==> src/rtl/wb_sram_ctrl_pkg.sv <==
// Shared Wishbone-side definitions: FSM encoding, wait-counter width and the byte-to-word address shift.
// TURN exists only when WB_SRAM_TURNAROUND_EN is defined.
package wb_pkg;

    localparam int WAIT_CNT_WIDTH = 4;

    localparam logic [2:0] ST_IDLE  = 3'd0;
    localparam logic [2:0] ST_READ  = 3'd1;
    localparam logic [2:0] ST_WRITE = 3'd2;
    localparam logic [2:0] ST_ACK   = 3'd3;
`ifdef WB_SRAM_TURNAROUND_EN
    localparam logic [2:0] ST_TURN  = 3'd4;
`endif

    typedef enum logic [2:0] {
        IDLE  = ST_IDLE,
        READ  = ST_READ,
        WRITE = ST_WRITE,
        ACK   = ST_ACK
`ifdef WB_SRAM_TURNAROUND_EN
        , TURN = ST_TURN
`endif
    } state_t;

    // Number of byte-address bits below the SRAM word address.
    function automatic int addrLsb(input int dataWidth);
        return $clog2(dataWidth / 8);
    endfunction

endpackage

==> src/rtl/wb_sram_ctrl_if.sv <==
// Wishbone classic single-access bus between the arbiter (master) and an SRAM controller (slave).
interface wb_sram_ctrl_if #(
    parameter int ADDRESS_WIDTH = 32,
    parameter int DATA_WIDTH    = 32
);
    logic                     cycI;
    logic                     stbI;
    logic                     weI;
    logic                     ackO;
    logic [ADDRESS_WIDTH-1:0] adrI;
    logic [DATA_WIDTH-1:0]    datI;
    logic [DATA_WIDTH-1:0]    datO;

    modport master (
        output cycI, stbI, weI, adrI, datI,
        input  ackO, datO
    );

    modport slave (
        input  cycI, stbI, weI, adrI, datI,
        output ackO, datO
    );
endinterface

==> src/rtl/wb_sram_ctrl_wait_counter.sv <==
// Loadable down-counter with a zero flag; times strobe widths for external memory controllers.
module sram_wait_counter
    import wb_pkg::*;
(
    input  logic                      i_clk,
    input  logic                      i_rst_n,
    input  logic                      i_load,
    input  logic [WAIT_CNT_WIDTH-1:0] i_loadValue,
    input  logic                      i_dec,
    output logic                      o_zero
);

    logic [WAIT_CNT_WIDTH-1:0] r_count;

    // Decrement saturates at zero so a late i_dec cannot wrap the count.
    always_ff @(posedge i_clk or negedge i_rst_n) begin
        if (!i_rst_n) begin
            r_count <= '0;
        end else if (i_load) begin
            r_count <= i_loadValue;
        end else if (i_dec && (r_count != '0)) begin
            r_count <= r_count - 1'b1;
        end
    end

    assign o_zero = (r_count == '0);

endmodule

==> src/rtl/wb_sram_ctrl.sv <==
// Wishbone classic slave driving an asynchronous SRAM with programmable read/write strobe widths.
// Optional WB_SRAM_TURNAROUND_EN inserts one dead cycle after each read for bus turnaround.
module wb_sram_ctrl
    import wb_pkg::*;
#(
    parameter int ADDRESS_WIDTH   = 32,
    parameter int DATA_WIDTH      = 32,
    parameter int SRAM_ADDR_WIDTH = 18,
    parameter int READ_WAIT       = 2,
    parameter int WRITE_WAIT      = 2
) (
    input  logic                       i_clk,
    input  logic                       i_rst_n,
    wb_sram_ctrl_if.slave              io_wb,
    output logic [SRAM_ADDR_WIDTH-1:0] o_sramAddr,
    input  logic [DATA_WIDTH-1:0]      i_sramDqI,
    output logic [DATA_WIDTH-1:0]      o_sramDqO,
    output logic                       o_sramDqOe,
    output logic                       o_sramCeN,
    output logic                       o_sramOeN,
    output logic                       o_sramWeN
);

    localparam int ADDR_LSB = addrLsb(DATA_WIDTH);
    localparam logic [WAIT_CNT_WIDTH-1:0] READ_LOAD  = WAIT_CNT_WIDTH'(READ_WAIT);
    localparam logic [WAIT_CNT_WIDTH-1:0] WRITE_LOAD = WAIT_CNT_WIDTH'(WRITE_WAIT);

    state_t                      r_state;
    state_t                      w_nextState;
    logic                        r_isWrite;
    logic [SRAM_ADDR_WIDTH-1:0]  r_sramAddr;
    logic [DATA_WIDTH-1:0]       r_sramDqO;
    logic [DATA_WIDTH-1:0]       r_datO;
    logic [ADDRESS_WIDTH-1:0]    w_adr;
    logic                        w_req;
    logic                        w_load;
    logic [WAIT_CNT_WIDTH-1:0]   w_loadValue;
    logic                        w_dec;
    logic                        w_cntZero;
    logic                        w_ack;

    assign w_adr = io_wb.adrI;
    assign w_req = io_wb.cycI & io_wb.stbI;

    sram_wait_counter u_waitCounter (
        .i_clk       (i_clk),
        .i_rst_n     (i_rst_n),
        .i_load      (w_load),
        .i_loadValue (w_loadValue),
        .i_dec       (w_dec),
        .o_zero      (w_cntZero)
    );

    always_ff @(posedge i_clk or negedge i_rst_n) begin
        if (!i_rst_n) begin
            r_state <= IDLE;
        end else begin
            r_state <= w_nextState;
        end
    end

    // Strobes decode from registered state so an async reset drops them at once.
    always_comb begin
        w_nextState = r_state;
        w_load      = 1'b0;
        w_loadValue = READ_LOAD;
        w_dec       = 1'b0;
        w_ack       = 1'b0;
        o_sramCeN   = 1'b1;
        o_sramOeN   = 1'b1;
        o_sramWeN   = 1'b1;
        o_sramDqOe  = 1'b0;
        case (r_state)
            IDLE: begin
                if (w_req) begin
                    w_load      = 1'b1;
                    w_loadValue = io_wb.weI ? WRITE_LOAD : READ_LOAD;
                    w_nextState = io_wb.weI ? WRITE : READ;
                end
            end
            READ: begin
                o_sramCeN = 1'b0;
                o_sramOeN = 1'b0;
                w_dec     = 1'b1;
                if (w_cntZero) begin
                    w_nextState = ACK;
                end
            end
            WRITE: begin
                o_sramCeN  = 1'b0;
                o_sramWeN  = 1'b0;
                o_sramDqOe = 1'b1;
                w_dec      = 1'b1;
                if (w_cntZero) begin
                    w_nextState = ACK;
                end
            end
            ACK: begin
                // Writes keep CE and the pads through ACK for data hold time.
                o_sramCeN  = ~r_isWrite;
                o_sramDqOe = r_isWrite;
                w_ack      = w_req;
`ifdef WB_SRAM_TURNAROUND_EN
                w_nextState = r_isWrite ? IDLE : TURN;
`else
                w_nextState = IDLE;
`endif
            end
`ifdef WB_SRAM_TURNAROUND_EN
            TURN: begin
                w_nextState = IDLE;
            end
`endif
            default: begin
                w_nextState = IDLE;
            end
        endcase
    end

    always_ff @(posedge i_clk or negedge i_rst_n) begin
        if (!i_rst_n) begin
            r_sramAddr <= '0;
            r_sramDqO  <= '0;
            r_datO     <= '0;
            r_isWrite  <= 1'b0;
        end else begin
            if (w_load) begin
                r_sramAddr <= w_adr[ADDR_LSB +: SRAM_ADDR_WIDTH];
                r_sramDqO  <= io_wb.datI;
                r_isWrite  <= io_wb.weI;
            end
            if ((r_state == READ) && w_cntZero) begin
                r_datO <= i_sramDqI;
            end
        end
    end

    assign o_sramAddr = r_sramAddr;
    assign o_sramDqO  = r_sramDqO;
    assign io_wb.ackO = w_ack;
    assign io_wb.datO = r_datO;

endmodule
==> src/flat_wrapper.sv <==
// flat-port wrapper written by rule: the top's interface ports become plain ports
module wb_sram_ctrl_flat import wb_pkg::*;
#(
    parameter int ADDRESS_WIDTH   = 32,
    parameter int DATA_WIDTH      = 32,
    parameter int SRAM_ADDR_WIDTH = 18,
    parameter int READ_WAIT       = 2,
    parameter int WRITE_WAIT      = 2
)
  (i_clk, i_rst_n, o_sramAddr, i_sramDqI, o_sramDqO, o_sramDqOe, o_sramCeN, o_sramOeN, o_sramWeN, io_wb_cycI, io_wb_stbI, io_wb_weI, io_wb_adrI, io_wb_datI, io_wb_ackO, io_wb_datO);
  wb_sram_ctrl_if #(.ADDRESS_WIDTH(ADDRESS_WIDTH), .DATA_WIDTH(DATA_WIDTH)) io_wb_i ();
  input  logic i_clk;
  input  logic i_rst_n;
  output logic [SRAM_ADDR_WIDTH-1:0] o_sramAddr;
  input  logic [DATA_WIDTH-1:0] i_sramDqI;
  output logic [DATA_WIDTH-1:0] o_sramDqO;
  output logic o_sramDqOe;
  output logic o_sramCeN;
  output logic o_sramOeN;
  output logic o_sramWeN;
  input wire logic [$bits(io_wb_i.cycI)-1:0] io_wb_cycI;
  input wire logic [$bits(io_wb_i.stbI)-1:0] io_wb_stbI;
  input wire logic [$bits(io_wb_i.weI)-1:0] io_wb_weI;
  input wire logic [$bits(io_wb_i.adrI)-1:0] io_wb_adrI;
  input wire logic [$bits(io_wb_i.datI)-1:0] io_wb_datI;
  output wire logic [$bits(io_wb_i.ackO)-1:0] io_wb_ackO;
  output wire logic [$bits(io_wb_i.datO)-1:0] io_wb_datO;
  assign io_wb_i.cycI = io_wb_cycI;
  assign io_wb_i.stbI = io_wb_stbI;
  assign io_wb_i.weI = io_wb_weI;
  assign io_wb_i.adrI = io_wb_adrI;
  assign io_wb_i.datI = io_wb_datI;
  assign io_wb_ackO = io_wb_i.ackO;
  assign io_wb_datO = io_wb_i.datO;
  wb_sram_ctrl #(.ADDRESS_WIDTH(ADDRESS_WIDTH), .DATA_WIDTH(DATA_WIDTH), .SRAM_ADDR_WIDTH(SRAM_ADDR_WIDTH), .READ_WAIT(READ_WAIT), .WRITE_WAIT(WRITE_WAIT)) u_core (.i_clk(i_clk), .i_rst_n(i_rst_n), .io_wb(io_wb_i), .o_sramAddr(o_sramAddr), .i_sramDqI(i_sramDqI), .o_sramDqO(o_sramDqO), .o_sramDqOe(o_sramDqOe), .o_sramCeN(o_sramCeN), .o_sramOeN(o_sramOeN), .o_sramWeN(o_sramWeN));
endmodule
==> config.mk <==
export PLATFORM = ihp-sg13g2
export DESIGN_NAME = wb_sram_ctrl_flat
export DESIGN_NICKNAME = d
export VERILOG_FILES = /design/src/rtl/wb_sram_ctrl_pkg.sv /design/src/rtl/wb_sram_ctrl_if.sv /design/src/rtl/wb_sram_ctrl_wait_counter.sv /design/src/rtl/wb_sram_ctrl.sv /design/src/flat_wrapper.sv
export SDC_FILE = /design/constraint.sdc
export NUM_CORES = 1
export LEC_CHECK = 0
export BUFFER_PORTS_ARGS = -buffer_cell sg13g2_buf_4
export CAP_MARGIN = 40
export CELL_PAD_IN_SITES_DETAIL_PLACEMENT = 1
export CELL_PAD_IN_SITES_GLOBAL_PLACEMENT = 1
export CORE_MARGIN = 18
export CORE_UTILIZATION = 42
export CTS_CLUSTER_SIZE = 5
export DETAILED_ROUTE_END_ITERATION = 8
export GPL_TIMING_DRIVEN = 1
export PLACE_DENSITY = 0.95
export SETUP_SLACK_MARGIN = 0.3
export SLEW_MARGIN = 20
export SYNTH_ARGS = -nofsm -noshare
export SYNTH_HDL_FRONTEND = slang
export SYNTH_SLANG_ARGS = --single-unit
==> constraint.sdc <==
create_clock -name i_clk -period 2.1 [get_ports i_clk]
set_input_delay 0.315 -clock i_clk [delete_from_list [all_inputs] [get_ports i_clk]]
set_output_delay 0.315 -clock i_clk [all_outputs]
set_load 0.02 [all_outputs]
==> results of run 1 <==
-- layout by cell type, fill, tap and decap left out, drive strengths merged --
| cell | count |
|---|---|
| a21oi | 2 |
| a22oi | 2 |
| and2 | 2 |
| and3 | 2 |
| buf | 220 |
| dfrbpq | 89 |
| inv | 8 |
| mux2 | 84 |
| nand2 | 3 |
| nand2b | 7 |
| nand3 | 3 |
| nand3b | 1 |
| nor2 | 2 |
| nor2b | 1 |
| nor4 | 1 |
| o21ai | 2 |
| or2 | 1 |
| or3 | 1 |
| xnor2 | 1 |
| xor2 | 1 |
-- cell type report --
class | count | area, um2 | share of cell area, %
clock buffers | 17 | 392 | 4.17
clock inverters | 7 | 38.1 | 0.406
inverters | 1 | 5.44 | 0.0579
multi-input cells | 116 | 1870 | 19.9
flip-flops and latches | 89 | 4360 | 46.4
repair buffers | 203 | 2730 | 29.1
-- cells by family after synthesis --
family          after synthesis  synth area share, %
compound gates                6                0.878
xor+xnor                      2                0.440
buf+inv                      14                 5.69
flops                        89                 66.0
mux                          84                 23.2
simple gates                 24                 3.79
-- power groups by stage --
stage | clock (W) | sequential (W) | combinational, W
after global placement | 0 | 0.00374 | 0.00259
after floorplan | 0 | 0.00413 | 0.00112
after global routing | 0.00109 | 0.00382 | 0.00279
after CTS | 0.00102 | 0.00377 | 0.00267
after detailed placement | 0 | 0.00378 | 0.00266
final | 0.00100 | 0.00375 | 0.00262
-- flip-flops by register name, indices dropped and copies added, names as in the netlist --
register and flops:
u_core.r_state 2, u_core.r_isWrite 1, u_core.u_waitCounter.r_count 4, u_core.io_wb.datO 32
u_core.o_sramDqO 32, u_core.o_sramAddr 18
-- worst paths after layout --
| kind | from | endpoint | slack (ns) | depth (start not counted) |
|---|---|---|---|---|
| max in group asynchronous | i_rst_n | u_core.o_sramAddr[16] | 1.31 | 4 |
| hold reg to reg | u_core.u_waitCounter.r_count[3] | u_core.u_waitCounter.r_count[3] | 0.32 | 1 |
| min in group asynchronous | i_rst_n | u_core.io_wb.datO[9] | 0.18 | 1 |
| setup / recovery | u_core.r_state[0] | o_sramCeN | 0.75 | 4 |
| setup reg to reg | u_core.r_state[0] | u_core.o_sramAddr[4] | 0.82 | 5 |
| hold / removal | io_wb_datI[2] | u_core.o_sramDqO[2] | 0.17 | 2 |
-- metrics by stage --
stage	setup WS, ns	power [W]	area, um2	util [%]
floorplan	1.11	0.00525	6600	-
global placement	0.642	0.00633	8960	59.4
detailed placement	0.578	0.00644	8960	59.4
CTS	0.728	0.00746	9390	62.2
global route	0.668	0.00771	9390	62.2
finish	0.745	0.00737	9390	62.2
-- critical path: cells and delay by family, from the launching register on --
family / cells / cell delay [ns]
simple gates: 2 / 0.20
buf+inv: 2 / 0.30
flops: 1 / 0.21
-- metal layers --
metal | vias to the layer above | track usage [%] | part of all wire (%)
Metal2 | 1082 | 19.9 | 53
Metal3 | 15 | 12.8 | 46
Metal1 | 1268 | - | -
Metal5 | - | 0 | 0
Metal4 | 0 | 0.175 | 1.0
==> metrics.txt, run 1 <==
status complete, but fails checks; failing checks max-fanout violations; Cells after Synth 219; Die Ht 161 um; Final Cycle Share 64.5%; Max-Cap Viols 0; TritonCTS clock tree built; Post-route DRC 0; critical path data arrival time 1.04 ns; first-pass GRT wire length 22,200 um; H-tree Lvls 4; RSZ-0062 raised after global routing false; vias per cell 5.46; Max FO, Critical Path 8; Post-Route WL 15,300 um; hpwl dp 12,900 um; Distinct cells, synth 26; Root Driver buf_4; post-synth top area share 66.0%; Synth area leaders dfrbpq_1, mux2_1, buf_16, buf_8, mux2_2; hold_buf cts 0; CP Capture Type primary output; DRT Metal2 WL 8050 um; Fin Setup TNS 0 ns; max-fanout violation count 1; Seq/Total Area, Yosys 66.0%; share of cells above drive strength 1 46.0%; syn avg cell area 30.1 um2; Post-Syn Area 0.00660 mm2; net load switching power 0.00186 W; Overflow after GRT 0; post-CTS sizing 0; io pins 188; drt initial violations 105; FILL cells 833; Switching Share 25.2%; Pwr per Cell Area 785 mW/mm2; Syn. warnings 1; worst hold slack 0.171 ns; Clock Latency Late Sink 0.33 ns; post-CTS setup buffer count 0; crit path launch type flop; post-route non-filler standard cell count 433; fin. max-slew vios 0; Starting Density 43.7%; CP peak stage delay 0.21 ns; Most used DFF post-synth dfrbpq_1; worst-margin pin slew 0.271 ns; # Taps 0; row count 32; chip width 161 um; Slowest cell on crit path dfrbpq_1; Routed Antenna Nets 0; Longest Clk Path Bufs 2; Detail Route Metal3 WL 7040 um; placed insts 409; GPL Wtd Cong 0.574; relative slew slack 89.2%; cell breakdown of the critical path buf_1, nand3b_1, nand2b_1, buf_4; number of global-route vias before repair 2,685; overall routing resource usage 7.99%; Synth top cells by count dfrbpq_1, mux2_1, buf_8, nand2b_1, buf_16; maximum VDD drop 6230 uV; Fin. Hold Viols 0; Req. time, crit path 1.78 ns; core outline area 0.0151 mm2; Achievable Freq 738 MHz; skew final 0.00248 ns; Port-buffer cells 173; Logic pwr share 35.5%; leading area contributor after synthesis dfrbpq_1; Seq pwr share 50.9%; nets@finish 529; FF+latch count, synth 89; largest net degree at the start of global routing 17; initial antenna violation count 0; LEAKAGE 412 nW; top-count cell post-synth dfrbpq_1; antenna cells 0; syn nets 320; Pre-Repair DR Iteration Count 4; Clock Sink Count 89; Die Area 0.0260 mm2; Hold Crit Class primary input to flop; drt wl/cell 35.2 um; wire length on Metal4 160 um; min cycle time layout 1.35 ns; Num CTS Buffers 17; Area growth syn-to-layout 42.3%; Via Count 2,365; final setup vio count 0; Clock Power Share 13.6%; WS Path Type flop to primary output; Pint 0.00551 W; Clk pin slew, worst setup/hold paths 0.03 ns
Power figures use the tool's default switching activity.
==> inputs of run 2 (changes only) <==
Settings changed: CORE_UTILIZATION 42 to 35, PLACE_DENSITY 0.95 to 0.87.
Clock period 2.1 ns to 1.18 ns, I/O delays scaled along.
==> run 2 against run 1 <==
The run still ends with max-fanout violations unresolved; wire length is 16% higher; critical path depth down 1; global-route usage shrank 0.54 points; clock power up 91%; clock skew rose by 0.0058 ns.
==> metrics.txt, run 2 (synthesized netlist as in run 1, its figures left out) <==
status complete, but fails checks; failing checks max-fanout violations; Design Area, Final 0.0109 mm2 (+15%); first-pass GRT wire length 24,100 um (+8.6%); highest-count cells in the layout ignoring fill and taps buf_4, mux2_1, dfrbpq_1, buf_8, dlygate4sd3_1; CP Capture Type primary output; Area growth syn-to-layout 64.3%; maximum VDD drop 13,900 uV (+120%); hold depth 2 (unchanged); critical path data arrival time 0.86 ns (-0.18 ns); Clk pin slew, worst setup/hold paths 0.04 ns (about the same); Max-Cap Viols 0 (unchanged); fin. max-slew vios 0 (unchanged); Metal4 usage 0.210% (+0.035 points); relative slew slack 90.6% (+1.5 points); H-tree Lvls 4 (unchanged); RSZ-0062 raised after global routing true; Clock Latency Late Sink 0.34 ns (about the same); largest net degree at the start of global routing 17 (unchanged); Routed Antenna Nets 0 (unchanged); Post-Route WL 17,800 um (+16%); Num CTS Buffers 17 (unchanged); drt wl/cell 35.4 um (+0.42%); Pwr per Cell Area 1350 mW/mm2 (+72%); Worst R2R Start u_core.r_state[1]; Hold Path Sink u_core.o_sramDqO[12]; Cell Area, Placed 0.00906 mm2 (+1.1%); Port-buffer cells 173 (unchanged); cell breakdown of the critical path buf_8, and3_2, buf_8; Metal3 usage 11.7% (-1.0 points); WS Path Type flop to primary output; nets@finish 590 (+12%); Achievable Freq 962 MHz; initial antenna violation count 0 (unchanged); Via Count 2,732 (+16%); core outline area 0.0186 mm2 (+23%); chip width 173 um (+7.4%); worst-margin pin slew 0.234 ns (-0.0364 ns); row count 36 (+13%); most common cell after layout, fill and taps aside buf_4; min cycle time layout 1.04 ns; post-route non-filler standard cell count 502 (+16%); final setup vio count 0 (unchanged); crit path launch type flop; CP peak stage delay 0.20 ns (about the same); # Taps 0 (unchanged); Tot Pwr 0.0147 W (+99%); share of cells above drive strength 1 53.0% (+7.0 points); Post-route DRC 0 (unchanged); Max FO, Critical Path 6 (-2); max-fanout violation count 1 (unchanged); Overflow after GRT 0 (unchanged); setup slack, reg-to-reg 0.15 ns (-0.67 ns); Metal2 Resource Use GR 18.7% (-1.1 points); Clock Sink Count 89 (unchanged); Die Area 0.0301 mm2 (+15%); Die Ht 173 um (+7.4%); R2R depth 7 (+2); Starting Density 35.5% (-8.3 points); Fin Setup TNS 0 ns (unchanged); drt initial violations 125 (+19%); min-delay src io_wb_datI[12]; antenna cells 0 (unchanged); TritonCTS clock tree built; GPL Wtd Cong 0.568 (-1.1%); Root Driver buf_4; Final Cycle Share 88.1%; skew final 0.00830 ns (+0.00582 ns); placed insts 416 (+1.7%); Slowest cell on crit path dfrbpq_2; hpwl dp 13,000 um (+1.1%); Pre-Repair DR Iteration Count 4 (unchanged); LEAKAGE 566 nW (+37%); r2r endpoint u_core.io_wb.datO[23]; Req. time, crit path 1.00 ns (-0.78 ns); overall routing resource usage 7.45% (-0.54 points); layer with the highest usage Metal2; vias per cell 5.44 (-0.36%); Longest Clk Path Bufs 2 (unchanged); Hold Crit Class primary input to flop; Worst path most repeated cell buf_8; io pins 188 (unchanged); Fin. Hold Viols 0 (unchanged); number of global-route vias before repair 2,974 (+11%)
-- run 2: how the worst max path moves through the flow --
stage                                 end                             from  depth (start not counted)  slack, ns
floorplan            u_core.io_wb.datO[0]                u_core.r_state[1]                          6       0.23
global placement    u_core.io_wb.datO[20]  u_core.u_waitCounter.r_count[0]                          5        0.1
detailed placement   u_core.io_wb.datO[5]  u_core.u_waitCounter.r_count[0]                          5       0.06
CTS                             o_sramCeN                u_core.r_state[1]                          4       0.13
global route                    o_sramCeN                u_core.r_state[0]                          4       0.06
finish                         io_wb_ackO                u_core.r_state[0]                          3       0.14
-- run 2: power breakdown --
group | internal [W] | switching, W
Combinational | 0.00364 | 0.00224
Sequential | 0.00622 | 0.000636
Clock | 0.00112 | 0.000797
-- run 2: routing by layer --
layer / vias up / wire length (um)
Metal5: - / 38
Metal4: 2 / 243
Metal3: 22 / 7090
Metal2: 1301 / 10400
Metal1: 1407 / -
-- run 2: cell type report --
type / count / area [um2]
Multi-Input combinational cell: 116 / 1870
Sequential cell: 89 / 4430
Fill cell: 1052 / 7770
Timing Repair Buffer: 264 / 4060
Clock inverter: 7 / 38.1
Inverter: 1 / 5.44
Clock buffer: 25 / 450
-- run 2: metrics by stage --
step	util, %	hold slack, ns	setup slack (ns)
3_5_place_dp	48.7	0.307	0.0646
6_report	58.3	0.0305	0.140
3_3_place_gp	48.7	0.300	0.0953
4_1_cts	53.7	0.0135	0.133
5_1_grt	58.3	0.000315	0.0558
2_1_floorplan	-	0.274	0.229
-- run 2: critical path: cells and delay by family (launching register included) --
kind,cells,cell delay (ns)
buf+inv,2,0.16
flops,1,0.20
simple gates,1,0.15
-- run 2: what timing repair did --
item                       in CTS  in global routing
pin swaps                       5                  7
hold buffers                    0                 37
setup endpoints to repair      87                116
setup buffers                  13                  4
resized for setup              47                 52
hold endpoints to repair        0                 37
==> inputs of run 3 (changes only) <==
Settings changed: CORE_UTILIZATION 35 to 36, CTS_BUF_LIST set to sg13g2_buf_8, PLACE_DENSITY 0.87 to 0.89.
==> run 3 against run 2 <==
Flip-flop and latch count is the same; utilization down 0.85 points; combinational power fell by 6.6%; die area fell by 2.2%; the run still ends with max-fanout violations unresolved; highest routed layer is now Metal4; largest cell class unchanged; critical path depth up 3; cell area decreased by 5.5%; clock power barely moved.
==> metrics.txt, run 3 (synthesized netlist as in run 1, its figures left out) <==
status complete, but fails checks; failing checks max-fanout violations; number of global-route vias before repair 2,924 (-1.7%); hpwl dp 13,100 um (+0.83%); Worst R2R Start u_core.r_state[0]; Die Ht 171 um (-1.1%); Max-Cap Viols 0 (unchanged); share of cells above drive strength 1 49.0% (-3.9 points); RSZ-0062 raised after global routing true; register cell area after layout 0.00437 mm2 (-1.3%); largest net degree at the start of global routing 17 (unchanged); vias per cell 5.52 (+1.4%); R2R depth 6 (-1); initial antenna violation count 0 (unchanged); most common cell after layout, fill and taps aside buf_4; cell breakdown of the critical path buf_2, nand2b_2, nand2b_2, buf_8, buf_16, mux2_1; Pre-Repair DR Iteration Count 4 (unchanged); TritonCTS clock tree built; Req. time, crit path 1.29 ns (+0.29 ns); highest-count cells in the layout ignoring fill and taps buf_4, dfrbpq_1, mux2_1, buf_1, buf_8; Worst path most repeated cell nand2b_2; Design Area, Final 0.0102 mm2 (-5.5%); Routed Antenna Nets 0 (unchanged); drt wl/cell 35.1 um (-0.67%); worst-margin pin slew 0.235 ns (+0.000839 ns); Pint 0.0105 W (-4.0%); Via Count 2,599 (-4.9%); Max FO, Critical Path 8 (+2); min cycle time layout 0.949 ns (-0.0904 ns); H-tree Lvls 4 (unchanged); Pwr per Cell Area 1380 mW/mm2 (+1.9%); LEAKAGE 541 nW (-4.5%); Overflow after GRT 0 (unchanged); Longest Clk Path Bufs 2 (unchanged); CP peak stage delay 0.22 ns (+0.02 ns); Seq pwr share 47.6% (+0.8 points); row count 35 (-2.8%); Achievable Freq 1050 MHz (+9.5%); crit path launch type flop; Switching Share 25.3% (+0.22 points); Clock Power Share 13.5% (+0.4 points); Port-buffer cells 173 (unchanged); nets@finish 559 (-5.3%); Final Cycle Share 80.4% (-7.7 points); setup slack, reg-to-reg 0.23 ns (+0.08 ns); relative slew slack 90.6% (about the same); WS Path Type flop to flop; GPL Wtd Cong 0.577 (+1.6%); drt initial violations 124 (-0.80%); hold depth 2 (unchanged); Area growth syn-to-layout 55.2%; hold_buf cts 0 (unchanged); Cell Area, Placed 0.00907 mm2 (about the same); Slowest cell on crit path dfrbpq_2; Crit path max-delay family buffers and inverters; net load switching power 0.00356 W (-2.9%); maximum VDD drop 11,200 uV (-20%); CP Capture Type flop; antenna cells 0 (unchanged); fin. max-slew vios 0 (unchanged); Hold Path Sink u_core.o_sramAddr[15]; skew final 0.00608 ns (-0.00221 ns); r2r endpoint u_core.io_wb.datO[9]; Fin. Hold Viols 0 (unchanged); critical path data arrival time 1.06 ns (+0.20 ns); Die Area 0.0294 mm2 (-2.2%); core outline area 0.0178 mm2 (-4.1%); Hold Crit Class primary input to flop; # Taps 0 (unchanged); max-fanout violation count 1 (unchanged); Num CTS Buffers 17 (unchanged); Post-route DRC 0 (unchanged); overall routing resource usage 7.47% (+0.016 points); Clock Latency Late Sink 0.23 ns (-0.11 ns); first-pass GRT wire length 23,500 um (-2.3%); FILL cells 1,015 (-3.5%); final setup vio count 0 (unchanged); Post-Route WL 16,500 um (-6.8%); chip width 171 um (-1.1%); multi-input combinational cell area 0.00188 mm2 (+0.29%); CP bufs+invs 3 (+1); Clk pin slew, worst setup/hold paths 0.03 ns (about the same); Starting Density 37.0% (+1.5 points); Fin Setup TNS 0 ns (unchanged); min-delay src io_wb_adrI[17]; Root Driver buf_8; Logic pwr share 38.9% (-1.2 points); io pins 188 (unchanged); Clock Sink Count 89 (unchanged)
## run 3: cell count changes in the layout (fill, tap and decap cells not counted), sizes merged
cell,change
inv,+8
buf,-2
dlygate4sd3,-37
## run 3: routing by layer
layer   track usage, %  wire length, um  share of wire [%]
Metal3            11.6             7200                 44
Metal4          0.0467               58               0.35
Metal5               0                0                  0
Metal2            19.0             9290                 56
## run 3: power groups by stage
| stage | Clock, W | Combinational [W] | Sequential (W) |
|---|---|---|---|
| floorplan | 0 | 0.00199 | 0.00735 |
| global route | 0.00206 | 0.00580 | 0.00684 |
| finish | 0.00190 | 0.00549 | 0.00671 |
| global placement | 0 | 0.00465 | 0.00669 |
| CTS | 0.00194 | 0.00531 | 0.00673 |
| detailed placement | 0 | 0.00478 | 0.00675 |
## run 3: worst max-delay path by stage
stage | cells after the start | to | startpoint
3_5_place_dp | 6 | u_core.o_sramAddr[17] | io_wb_stbI
6_report | 6 | u_core.io_wb.datO[9] | u_core.r_state[0]
4_1_cts | 4 | o_sramCeN | u_core.r_state[0]
3_3_place_gp | 6 | u_core.o_sramDqO[29] | io_wb_stbI
5_1_grt | 4 | o_sramCeN | u_core.r_state[0]
2_1_floorplan | 6 | u_core.io_wb.datO[0] | u_core.r_state[1]
## run 3: worst register-to-register path, stage by stage (launching register included)
cell and delay [ns]:
dfrbpq_2 0.22, buf_2 0.09, nand2b_2 0.05, nand2b_2 0.14
buf_8 0.12, buf_16 0.08, mux2_1 0.13
## run 3: metrics by stage
stage | hold slack, ns | setup WS, ns | std cells | total power (W) | utilization (%)
2_1_floorplan | 0.274 | 0.229 | 219 | 0.00934 | -
3_3_place_gp | 0.301 | 0.0917 | 415 | 0.0113 | 50.8
3_5_place_dp | 0.314 | 0.0839 | 415 | 0.0115 | 50.8
4_1_cts | 0.124 | 0.223 | 463 | 0.0140 | 55.5
5_1_grt | 0.0972 | 0.166 | 471 | 0.0147 | 57.4
6_report | 0.138 | 0.231 | 471 | 0.0141 | 57.4
## run 3: final cells by class
| cell class | instances | area share [%] |
|---|---|---|
| timing repair buffer | 233 | 34.3 |
| clock buffer | 17 | 3.91 |
| multi-input combinational | 116 | 18.3 |
| inverter | 1 | 0.0531 |
| clock inverter | 15 | 0.797 |
| sequential | 89 | 42.6 |
## run 3: repair_timing
action	in CTS	in global routing
pin swaps	6	3
resized for setup	30	28
setup endpoints to repair	87	88
setup buffers	16	8
